## config.mk

```make
export PLATFORM = asap7
export DESIGN_NAME = mem_arbiter
export DESIGN_NICKNAME = d
export VERILOG_FILES = /design/src/rtl/mem_arbiter_pkg.sv /design/src/rtl/mem_arbiter_rr_pick.sv /design/src/rtl/mem_arbiter.sv
export SDC_FILE = /design/constraint.sdc
export NUM_CORES = 1
export LEC_CHECK = 0
export BUFFER_PORTS_ARGS = -buffer_cell BUFx3_ASAP7_75t_R
export CORE_ASPECT_RATIO = 0.7
export CORE_UTILIZATION = 50
export CORNER = WC
export CTS_BUF_LIST = BUFx16f_ASAP7_75t_R
export DETAILED_ROUTE_END_ITERATION = 10
export PLACE_DENSITY = 0.82
export SYNTH_ARGS = -nofsm -noshare
export SYNTH_HDL_FRONTEND = slang
export SYNTH_SLANG_ARGS = --single-unit
```

## constraint.sdc

```tcl
# times in ps, capacitances in fF
create_clock -name clk -period 430 [get_ports clk]
set_clock_uncertainty 5 [all_clocks]
set_input_delay 86 -clock clk [delete_from_list [all_inputs] [get_ports clk]]
set_output_delay 86 -clock clk [all_outputs]
set_load 5 [all_outputs]
```

## src/rtl/mem_arbiter_pkg.sv

```systemverilog
// Shared definitions for mem_arbiter: FSM state encoding, memory_unit func codes
// and default sizing.
package mem_arbiter_pkg;

   localparam int DEF_N      = 2;
   localparam int DEF_ADDR_W = 8;
   localparam int DEF_DATA_W = 16;

   localparam logic [1:0] ST_IDLE  = 2'd0;
   localparam logic [1:0] ST_ISSUE = 2'd1;
   localparam logic [1:0] ST_WAIT  = 2'd2;
   localparam logic [1:0] ST_DONE  = 2'd3;

   // Same encoding memory_unit decodes on its func input.
   localparam logic [1:0] MEM_FUNC_NOP   = 2'd0;
   localparam logic [1:0] MEM_FUNC_READ  = 2'd1;
   localparam logic [1:0] MEM_FUNC_WRITE = 2'd2;
   localparam logic [1:0] MEM_FUNC_ALLOC = 2'd3;

   function automatic int idx_w(input int n);
      return (n > 1) ? $clog2(n) : 1;
   endfunction

endpackage

```

## src/rtl/mem_arbiter_rr_pick.sv

```systemverilog
// Combinational round-robin pick: first set bit of req scanning upward from ptr,
// wrapping mod N; returns one-hot winner and its index.
module rr_pick
   import mem_arbiter_pkg::*;
#(
   parameter int N  = DEF_N,
   parameter int IW = idx_w(N)
) (
   input  logic [N-1:0]  req,
   input  logic [IW-1:0] ptr,
   output logic          any,
   output logic [N-1:0]  win_oh,
   output logic [IW-1:0] win_idx
);

   logic [N-1:0]  rot;
   logic [IW-1:0] off;
   logic [IW:0]   sum;

   // Rotating the doubled vector puts requester ptr at bit 0.
   assign rot = N'({req, req} >> ptr);
   assign any = |rot;

   always_comb begin
      off = '0;
      for (int k = N - 1; k >= 0; k--) begin
         if (rot[k]) off = IW'(k);
      end
   end

   assign sum     = {1'b0, ptr} + {1'b0, off};
   assign win_idx = (sum >= (IW+1)'(N)) ? IW'(sum - (IW+1)'(N)) : IW'(sum);
   assign win_oh  = any ? (N'(1) << win_idx) : '0;

endmodule

```

## src/rtl/mem_arbiter.sv

```systemverilog
// Round-robin arbiter/sequencer sharing the memory_unit port among N requesters.
// Optional MEM_ARBITER_LOCK_EN adds a lock input for atomic back-to-back ops.
module mem_arbiter
   import mem_arbiter_pkg::*;
#(
   parameter int N      = DEF_N,
   parameter int ADDR_W = DEF_ADDR_W,
   parameter int DATA_W = DEF_DATA_W
) (
   input  logic                clk,
   input  logic                rst,
   input  logic [N-1:0]        req,
   input  logic [2*N-1:0]      req_func,
   input  logic [N*ADDR_W-1:0] req_addr,
   input  logic [N*DATA_W-1:0] req_wdata,
`ifdef MEM_ARBITER_LOCK_EN
   input  logic [N-1:0]        lock,
`endif
   output logic [N-1:0]        gnt,
   output logic [N-1:0]        ack,
   output logic [DATA_W-1:0]   rsp_data,
   output logic [1:0]          mem_func,
   output logic                mem_execute,
   output logic [ADDR_W-1:0]   mem_address,
   output logic [DATA_W-1:0]   mem_write_data,
   input  logic [DATA_W-1:0]   mem_read_data,
   input  logic                mem_ready
);

   localparam int IW = idx_w(N);

   logic [1:0]        state;
   logic [IW-1:0]     rr_ptr, w_idx, pick_idx, sel_idx, rr_next;
   logic [N-1:0]      pick_oh;
   logic              pick_any, busy_seen, locked, lock_keep, go;
   logic [1:0]        lat_func;
   logic [ADDR_W-1:0] lat_addr;
   logic [DATA_W-1:0] lat_wdata;

   rr_pick #(.N(N), .IW(IW)) u_pick (
      .req     (req),
      .ptr     (rr_ptr),
      .any     (pick_any),
      .win_oh  (pick_oh),
      .win_idx (pick_idx)
   );

`ifdef MEM_ARBITER_LOCK_EN
   assign lock_keep = lock[w_idx];
`else
   assign lock_keep = 1'b0;
`endif

   // A locked owner bypasses the scan and re-issues as soon as it asks again.
   assign sel_idx = locked ? w_idx : pick_idx;
   assign go      = mem_ready && (locked ? req[w_idx] : pick_any);
   assign rr_next = (w_idx == IW'(N - 1)) ? '0 : w_idx + 1'b1;

   always_ff @(posedge clk or negedge rst) begin
      if (!rst) begin
         state     <= ST_IDLE;
         rr_ptr    <= '0;
         w_idx     <= '0;
         gnt       <= '0;
         busy_seen <= 1'b0;
         locked    <= 1'b0;
         lat_func  <= '0;
         lat_addr  <= '0;
         lat_wdata <= '0;
         rsp_data  <= '0;
      end else begin
         case (state)
            ST_IDLE: begin
               if (locked && !req[w_idx]) begin
                  locked <= 1'b0;
                  gnt    <= '0;
                  rr_ptr <= rr_next;
               end else if (go) begin
                  w_idx     <= sel_idx;
                  gnt       <= locked ? gnt : pick_oh;
                  lat_func  <= req_func[sel_idx*2 +: 2];
                  lat_addr  <= req_addr[sel_idx*ADDR_W +: ADDR_W];
                  lat_wdata <= req_wdata[sel_idx*DATA_W +: DATA_W];
                  state     <= ST_ISSUE;
               end
            end
            ST_ISSUE: begin
               busy_seen <= 1'b0;
               state     <= ST_WAIT;
            end
            ST_WAIT: begin
               // Completion only counts once memory has been seen busy.
               if (!mem_ready) begin
                  busy_seen <= 1'b1;
               end else if (busy_seen) begin
                  rsp_data <= mem_read_data;
                  state    <= ST_DONE;
               end
            end
            ST_DONE: begin
               state <= ST_IDLE;
               if (lock_keep) begin
                  locked <= 1'b1;
               end else begin
                  locked <= 1'b0;
                  gnt    <= '0;
                  rr_ptr <= rr_next;
               end
            end
            default: state <= ST_IDLE;
         endcase
      end
   end

   assign mem_execute    = (state == ST_ISSUE);
   assign mem_func       = lat_func;
   assign mem_address    = lat_addr;
   assign mem_write_data = lat_wdata;
   assign ack            = (state == ST_DONE) ? gnt : '0;

endmodule
```

==> impl_metrics.csv, run 1 <==
group,metric,value,unit
setup_path,crit_path_top_delay_cell,"DFFASRHQNx1",
detailed_routing,drt_first_pass_iters,2,
sta,post-route-period-util,93.4,%
detailed_routing,vias_per_cell,6.02,
sta,max_freq,2490,MHz
floorplanning,dieArea,114,µm²
placed_design,gp_congestion,0.534,
power_and_ir_drop,intPower,397,µW
power_and_ir_drop,swShare,40.6,%
synthesis,avgSynthCellArea,0.150,µm²
clocking,ctsResizeCount,0,
job,cap_violations,0,
sta,fin_tns_setup,0,ps
sta,fin_crit,402,ps
clocking,cts-root-buf,"BUFx16f",
setup_path,required,339,ps
clocking,hold_buffers,0,
synthesis,synth_ff_type,"DFFASRHQNx1",
global_route,grt_pass1_vias,2650,
setup_path,crit_family,"flip-flops",
detailed_routing,first_iter_violations,84,
setup_path,r2r_cells,5,
detailed_routing,drc,0,
global_route,m4_usage,4.08,%
clocking,cts_tree,"done",
clocking,clk_pin_slew,16,ps
detailed_routing,num_vias,2819,
synthesis,yosysSeqAreaShare,49.8,%
setup_path,crit_type,"reg -> out",
floorplanning,start_util,51.8,%
floorplanning,ios,120,
detailed_routing,wl_per_cell,1.66,µm
power_and_ir_drop,p_switching,271,µW
final_layout,n_fill_cell,407,
floorplanning,coreArea,72.0,µm²
detailed_routing,routed_wl,775,µm
setup_path,rr_startpoint,"state[1]",
final_layout,drive_gt1_share,39.4,%
global_route,grt_util_m2,19.5,%
clocking,cts_buffers,5,
power_and_ir_drop,p_seq_share,33.7,%
floorplanning,fp.dieH,9.22,µm
synthesis,synth_area_leaders,"DFFASRHQNx1 (50%), AOI22x1 (10%), NAND2x1 (10%)",
sta,slew_headroom,28.6,%
global_route,grt-ovfl-total,0,
power_and_ir_drop,comb_power_share,51.1,%
setup_path,start_kind,"register",
setup_path,timing.rr.end,"rsp_data[10]",
floorplanning,rows,26,
detailed_routing,ant_nets,0,
synthesis,async_flop_share,100,%
global_route,grt_busiest_layer,"M2",
synthesis,yosysTopAreaCellShare,49.8,%
setup_path,critPathLaunch,"state[0]",
placed_design,place_hpwl,609,µm
power_and_ir_drop,finalPower,669,µW
clocking,cts_setup_buffers,0,
global_route,grt_max_degree,50,
power_and_ir_drop,pwr-share-clk,15.2,%
setup_path,cp_num_buf_inv,2,
setup_path,worst_setup_path_end_kind,"output pin",
synthesis,yosys.cell_types.count,25,
global_route,grt_use_m3,14.4,%
synthesis,yosysWarnings,1,
clocking,htree_levels,2,
sta,hold_viol_final,0,
synthesis,ys_seq_elements,49,
synthesis,syn_area,37.3,µm²
global_route,grt_usage,8.58,%
setup_path,cp_slowest_stage_delay,100,ps
final_layout,final_nets,488,
power_and_ir_drop,powerDensity,12900,mW/mm²
final_layout,syn_to_final_growth,39.4,%
setup_path,arrival,311,ps
floorplanning,die_w,12.3,µm
clocking,insertion_delay,57,ps
sta,setup_viol,0,
placed_design,numPortBuffers,119,
power_and_ir_drop,vdd_drop_max,4.96,mV
power_and_ir_drop,leakage,0.516,µW
sta,tightest_slew,228,ps
sta,rsz0062_at_grt,"no",
clocking,clock-sinks,49,
final_layout,multi_input_area,14.4,µm²
min_path,min-delay-start,"mem_read_data[11]",
sta,layout_setup_ws,28.2,ps
synthesis,syn_inst,248,
setup_path,critPathMaxFanout,4,
synthesis,post-synth-top-area-cell,"DFFASRHQNx1",
setup_path,endpoint,"ack[1]",
final_layout,regArea,18.6,µm²
status,outcome,"completed",
final_layout,diodes,0,
placed_design,place_ws,42.4,ps
clocking,clk_path_buf_depth,2,
min_path,hold_path.class,"in -> reg",
setup_path,path_cells,"BUFx2, NOR2x1, AND2x2, BUFx3",
sta,slew_viol_final,0,
setup_path,cp.depth,4,
setup_path,reg2reg_slack,30,ps
global_route,grt_first_pass_wirelength,1260,µm
synthesis,synthTopCellsByCount,"DFFASRHQNx1 (49), INVx1 (49), NAND2x1 (43)",
[sequential cells by signal (all words and copies together), names as in the netlist]
| name | flops |
|---|---|
| mem_write_data | 16 |
| rr_ptr | 1 |
| w_idx | 1 |
| state | 2 |
| busy_seen | 1 |
| mem_func | 2 |
| gnt | 2 |
| mem_address | 8 |
| rsp_data | 16 |
[power groups by stage]
stage / clock network, µW / logic (µW) / registers [µW]
2_1_floorplan: 0 / 255 / 221
4_1_cts: 102 / 342 / 227
3_5_place_dp: 0 / 341 / 228
5_1_grt: 106 / 358 / 229
6_report: 102 / 342 / 225
3_3_place_gp: 0 / 338 / 227
[metal layers]
layer / vias to the layer above / wire length, µm
M7: - / 0
M6: 0 / 0
M5: 0 / 73
M4: 88 / 96
M3: 213 / 335
M2: 1447 / 270
M1: 1071 / -
[layout make-up]
type,instances,share of cell area [%]
Timing Repair Buffer,129,21.9
Inverter,50,4.24
Sequential cell,49,35.7
Tie cell,49,4.12
Tap cell,52,2.92
Clock buffer,5,3.09
Clock inverter,3,0.252
Multi-Input combinational cell,131,27.8
[through the flow]
| stage | cell area [µm²] | hold slack, ps | std cells | util (%) |
|---|---|---|---|---|
| after global routing | 52.0 | 54.5 | 468 | 72.2 |
| after CTS | 51.9 | 57.4 | 467 | 72.0 |
| after global placement | 50.2 | 77.6 | 459 | 69.6 |
| after floorplan | 39.4 | 52.8 | 296 | - |
| final | 52.0 | 57.1 | 468 | 72.2 |
| after detailed placement | 50.2 | 78.2 | 459 | 69.6 |
[worst min-delay path by stage]
stage / slack [ps] / cells past startpoint / to
6_report: 57 / 2 / rsp_data[11]
3_3_place_gp: 78 / 1 / mem_write_data[3]
2_1_floorplan: 53 / 0 / busy_seen
5_1_grt: 54 / 2 / rsp_data[11]
3_5_place_dp: 78 / 1 / mem_address[7]
4_1_cts: 57 / 2 / rsp_data[11]
[cell families (layout without fill, tap and decap cells)]
family          after synthesis  after routing  synth area share, %
compound gates               76             76                 25.2
xor+xnor                      1              1                0.430
fa+ha+maj                     2              2                0.704
buf+inv                      67            187                 11.3
flops                        49             49                 49.8
other cells                   1             49                0.117
simple gates                 52             52                 12.4
[layout by cell type (no fill, tap or decap)]
master and count:
OR3x1 1, BUFx2 5, DFFASRHQNx1 49, OA21x2 19, AND2x2 3, BUFx5 1
TIEHIx1 49, NAND2x2 1, BUFx3 121, AOI211x1 1, INVx1 52, NOR2x1 2
AO21x1 1, AOI21x1 26, NAND2x1 43, MAJx2 2, XOR2x2 1, BUFx6f 2
OR4x1 1, AOI22x1 26, OAI22x1 1, OR2x2 1, BUFx16f 5, OA211x2 2
INVx2 1
Power figures use the tool's default switching activity.
==> run 2, diff against run 1 <==
- BUFFER_PORTS_ARGS: -buffer_cell BUFx3_ASAP7_75t_R -> -buffer_cell BUFx2_ASAP7_75t_R
==> run 2 against run 1 <==
Compared with the run above: non-clock buffer count increased by 3; die area did not move; largest cell class unchanged; total power fell by 2.9%; final cell count up 0.64%; worst hold slack worse by 7.0 ps; clock power is essentially flat.
==> impl_metrics.csv, run 2 (synthesized netlist as in run 1, its figures left out) <==
group,metric,value,unit
status,outcome,"completed",
floorplanning,die_w,12.3,µm
detailed_routing,vias_per_cell,5.96,
global_route,grt_usage,8.46,%
setup_path,critPathMaxFanout,26,
setup_path,required,447,ps
power_and_ir_drop,powerDensity,12800,mW/mm²
floorplanning,rows,26,
floorplanning,start_util,51.8,%
sta,slew_viol_final,0,
setup_path,cp_num_buf_inv,1,
clocking,clk_pin_slew,16,ps
placed_design,gp_congestion,0.552,
sta,fin_crit,406,ps
global_route,grt_pass1_vias,2719,
sta,post-route-period-util,94.5,%
power_and_ir_drop,intPower,378,µW
final_layout,layout.cells.most_common,"BUFx2",
setup_path,arrival,423,ps
final_layout,stdcell_count,471,
clocking,ctsResizeCount,0,
setup_path,worst_setup_path_end_kind,"register",
clocking,hold_buffers,0,
detailed_routing,top_layer,"M5",
setup_path,crit_type,"reg -> reg",
power_and_ir_drop,p_seq_share,34.8,%
clocking,clk_path_buf_depth,2,
placed_design,dp.cells,460,
power_and_ir_drop,pwr-share-clk,15.5,%
final_layout,final_nets,491,
setup_path,cp_slowest_stage_delay,121,ps
final_layout,syn_to_final_growth,35.6,%
setup_path,start_kind,"register",
detailed_routing,ant_nets,0,
clocking,cts_tree,"done",
floorplanning,coreArea,72.0,µm²
final_layout,drive_gt1_share,39.9,%
clocking,htree_levels,2,
power_and_ir_drop,vdd_drop_max,4.58,mV
detailed_routing,wl_per_cell,1.64,µm
placed_design,place_hpwl,622,µm
min_path,hold_path.class,"in -> async",
detailed_routing,drc,0,
power_and_ir_drop,p_switching,271,µW
clocking,cts_setup_buffers,0,
clocking,cts-root-buf,"BUFx16f",
detailed_routing,wl_m3,333,µm
power_and_ir_drop,leakage,0.464,µW
floorplanning,ios,120,
final_layout,diodes,0,
sta,setup_viol,0,
detailed_routing,first_iter_violations,107,
sta,hold_viol_final,0,
sta,tightest_slew,154,ps
floorplanning,fp.dieH,9.22,µm
sta,slew_headroom,51.9,%
detailed_routing,drt_first_pass_iters,2,
power_and_ir_drop,swShare,41.7,%
setup_path,crit_family,"compound AO/OA/AOI/OAI gates",
setup_path,crit_path_top_delay_cell,"DFFASRHQNx1",
detailed_routing,num_vias,2809,
detailed_routing,routed_wl,772,µm
detailed_routing,wl_m2,267,µm
clocking,cts_buffers,5,
power_and_ir_drop,comb_power_share,49.6,%
floorplanning,dieArea,114,µm²
job,cap_violations,0,
placed_design,numPortBuffers,119,
sta,rsz0062_at_grt,"no",
sta,max_freq,2460,MHz
final_layout,post-route-util,70.2,%
global_route,grt_first_pass_wirelength,1260,µm
setup_path,path_cells,"OA211x2, NAND2x2, BUFx6f, AOI21x1, AOI22x1",
sta,fin_tns_setup,0,ps
clocking,insertion_delay,56,ps
clocking,clock-sinks,49,
detailed_routing,wl_m4,104,µm
global_route,grt_max_degree,33,
final_layout,layout_common_cells,"BUFx2 (127), INVx1 (52), DFFASRHQNx1 (49), TIEHIx1 (49), NAND2x1 (43)",
global_route,grt-ovfl-total,0,
-- run 2: cell type report --
type / instances / area, µm²
well taps: 52 / 1.52
clock inverters: 3 / 0.131
inverters: 50 / 2.20
multi-input cells: 131 / 14.4
repair buffers: 132 / 9.93
tie cells: 49 / 2.14
fillers: 390 / 21.5
clock buffers: 5 / 1.60
flip-flops and latches: 49 / 18.6
-- run 2: through the flow --
stage / total power [µW] / setup WS, ps / instance area (µm²) / hold slack [ps]
3_3_place_gp: 544 / 31.0 / 48.6 / 77.6
6_report: 649 / 23.6 / 50.5 / 50.1
2_1_floorplan: 476 / 58.1 / 39.4 / 52.8
5_1_grt: 671 / 12.6 / 50.5 / 53.6
3_5_place_dp: 548 / 19.7 / 48.6 / 78.6
4_1_cts: 649 / 2.79 / 50.3 / 51.3
-- run 2: per-layer routing --
layer | up-vias | track usage [%]
M1 | 1077 | -
M2 | 1432 | 19.6
M3 | 218 | 14.3
M4 | 82 | 3.80
M5 | 0 | 4.59
M6 | 0 | 0
M7 | - | 0
-- run 2: path summary, 6_finish.rpt --
check,slack [ps],start,end,depth (start not counted)
max,24,state[0],mem_write_data[11],5
min,50,rst,rsp_data[15],1
max reg2reg,24,state[0],mem_write_data[11],5
min reg2reg,78,mem_write_data[2],mem_write_data[2],1
max in group asynchronous,253,rst,rsp_data[2],2
min in group clk,60,mem_read_data[11],rsp_data[11],2
-- run 2: power groups by stage --
stage,Sequential [µW],Clock (µW),Combinational [µW]
floorplan,221,0,255
global placement,228,0,316
detailed placement,229,0,318
CTS,228,102,319
global route,230,104,337
finish,226,101,322
==> run 3, diff against run 2 <==
- CORE_ASPECT_RATIO: 0.7 -> 1.4
==> run 3 against run 2 <==
Compared with the run above: via count rose by 0.85%; largest cell class unchanged; non-clock buffer count rose by 3; critical path depth fell by 1; flip-flop and latch count did not move; final cell count rose by 5.1%; worst setup slack improved by 0.17 ps; sequential share of layout area fell by 0.70 points; global-route usage rose by 0.36 points; sequential power barely moved; largest power group unchanged; worst hold slack got worse by 1.0 ps.
==> impl_metrics.csv, run 3 (synthesized netlist as in run 1, its figures left out) <==
group,metric,value,unit
clocking,cts_tree,"done",
sta,slew_viol_final,0,
detailed_routing,drc,0,
job,cap_violations,0,
sta,fin_tns_setup,0,ps
floorplanning,fp.dieH,12.2,µm
global_route,grt-ovfl-total,0,
setup_path,start_kind,"register",
sta,tightest_slew,155,ps
setup_path,path_cells,"BUFx2, NOR2x1, AND2x2, BUFx2",
global_route,grt_max_degree,33,
global_route,grt_usage,8.82,%
floorplanning,die_w,9.30,µm
setup_path,critPathLaunch,"state[0]",
placed_design,numPortBuffers,119,
floorplanning,ios,120,
power_and_ir_drop,vdd_drop_max,3.60,mV
global_route,grt_pass1_vias,2809,
setup_path,crit_type,"reg -> out",
floorplanning,start_util,51.6,%
detailed_routing,first_iter_violations,14,
clocking,ctsResizeCount,0,
power_and_ir_drop,leakage,0.471,µW
detailed_routing,num_vias,2833,
sta,rsz0062_at_grt,"no",
detailed_routing,routed_wl,791,µm
global_route,grt_first_pass_wirelength,1270,µm
floorplanning,rows,37,
power_and_ir_drop,powerDensity,12700,mW/mm²
detailed_routing,ant_nets,0,
sta,setup_viol,0,
setup_path,crit_top_cell,"BUFx2",
final_layout,layout.cells.most_common,"BUFx2",
final_layout,layout_common_cells,"BUFx2 (128), INVx1 (50), DFFASRHQNx1 (49), TIEHIx1 (49), NAND2x1 (43)",
clocking,insertion_delay,57,ps
clocking,clock-sinks,49,
sta,fin_crit,406,ps
setup_path,crit_path_top_delay_cell,"DFFASRHQNx1",
sta,max_freq,2460,MHz
floorplanning,dieArea,114,µm²
setup_path,cp_slowest_stage_delay,101,ps
clocking,cts_buffers,5,
min_path,hold_path.class,"in -> async",
floorplanning,coreArea,72.3,µm²
setup_path,critPathMaxFanout,4,
sta,layout_setup_ws,23.8,ps
final_layout,drive_gt1_share,40.6,%
sta,slew_headroom,51.7,%
setup_path,arrival,315,ps
detailed_routing,drt_first_pass_iters,2,
detailed_routing,vias_per_cell,5.72,
placed_design,gp_congestion,0.547,
clocking,htree_levels,2,
clocking,clk_path_buf_depth,2,
setup_path,worst_setup_path_end_kind,"output pin",
detailed_routing,wl_per_cell,1.60,µm
final_layout,syn_to_final_growth,38.2,%
final_layout,diodes,0,
sta,hold_viol_final,0,
placed_design,place_ws,46.7,ps
clocking,cts-root-buf,"BUFx16f",
setup_path,rr_startpoint,"state[1]",
clocking,clk_pin_slew,16,ps
sta,post-route-period-util,94.5,%
setup_path,required,339,ps
placed_design,place_hpwl,643,µm
final_layout,final_nets,494,
status,outcome,"completed",
-- run 3: changes by cell type in the layout (fill, tap and decap cells not counted) --
cell / delta
BUFx6f: +2
INVx1: -2
INVx2: +1
BUFx2: +1
-- run 3: area by class of cell --
class	instances	area [µm²]
tie cells	49	2.14
clock buffers	5	1.60
clock inverters	2	0.102
repair buffers	135	10.3
fillers	410	20.8
well taps	74	2.16
flip-flops and latches	49	18.6
multi-input cells	131	14.4
inverters	50	2.20
-- run 3: per-layer routing --
| layer | vias to the layer above | wire, µm | track usage [%] | part of all wire, % |
|---|---|---|---|---|
| M2 | 1488 | 256 | 17.1 | 32 |
| M5 | 0 | 75 | 5.33 | 9.5 |
| M7 | - | 0 | 0 | 0 |
| M1 | 1082 | - | - | - |
| M3 | 190 | 381 | 17.6 | 48 |
| M6 | 0 | 0 | 0 | 0 |
| M4 | 73 | 77 | 3.55 | 9.7 |
-- run 3: final timing paths --
path,endpoint,slack [ps],cells past startpoint
max,ack[1],24,4
min,mem_write_data[4],49,1
max reg2reg,rsp_data[4],34,5
min reg2reg,mem_func[1],79,1
max in group asynchronous,mem_address[1],251,2
min in group clk,rsp_data[15],61,2
-- run 3: where the power goes --
part           internal, µW  switching [µW]
combinational           130             198
sequential              187            37.4
clock                  63.5            37.5
total                   381             273
-- run 3: stage by stage --
step	utilization (%)	instances	hold slack, ps	cell area [µm²]	power [µW]
2_1_floorplan	-	296	52.8	39.4	476
3_3_place_gp	68.6	485	78.1	49.6	548
3_5_place_dp	68.6	485	78.4	49.6	552
4_1_cts	71.0	492	51.0	51.3	654
5_1_grt	71.3	495	51.0	51.5	677
6_report	71.3	495	49.1	51.5	654
-- run 3: timing repair --
item                                    in CTS  in global routing
endpoints found under the setup margin       0                  2
setup buffers                                0                  3
hold buffers                                 0                  0
-- run 3: worst max-delay path, delay by kind of cell, from the launching register on --
| kind | cells | cell delay [ps] |
|---|---|---|
| buffers and inverters | 2 | 90 |
| flip-flops | 1 | 101 |
| AND/OR/NAND/NOR | 2 | 68 |
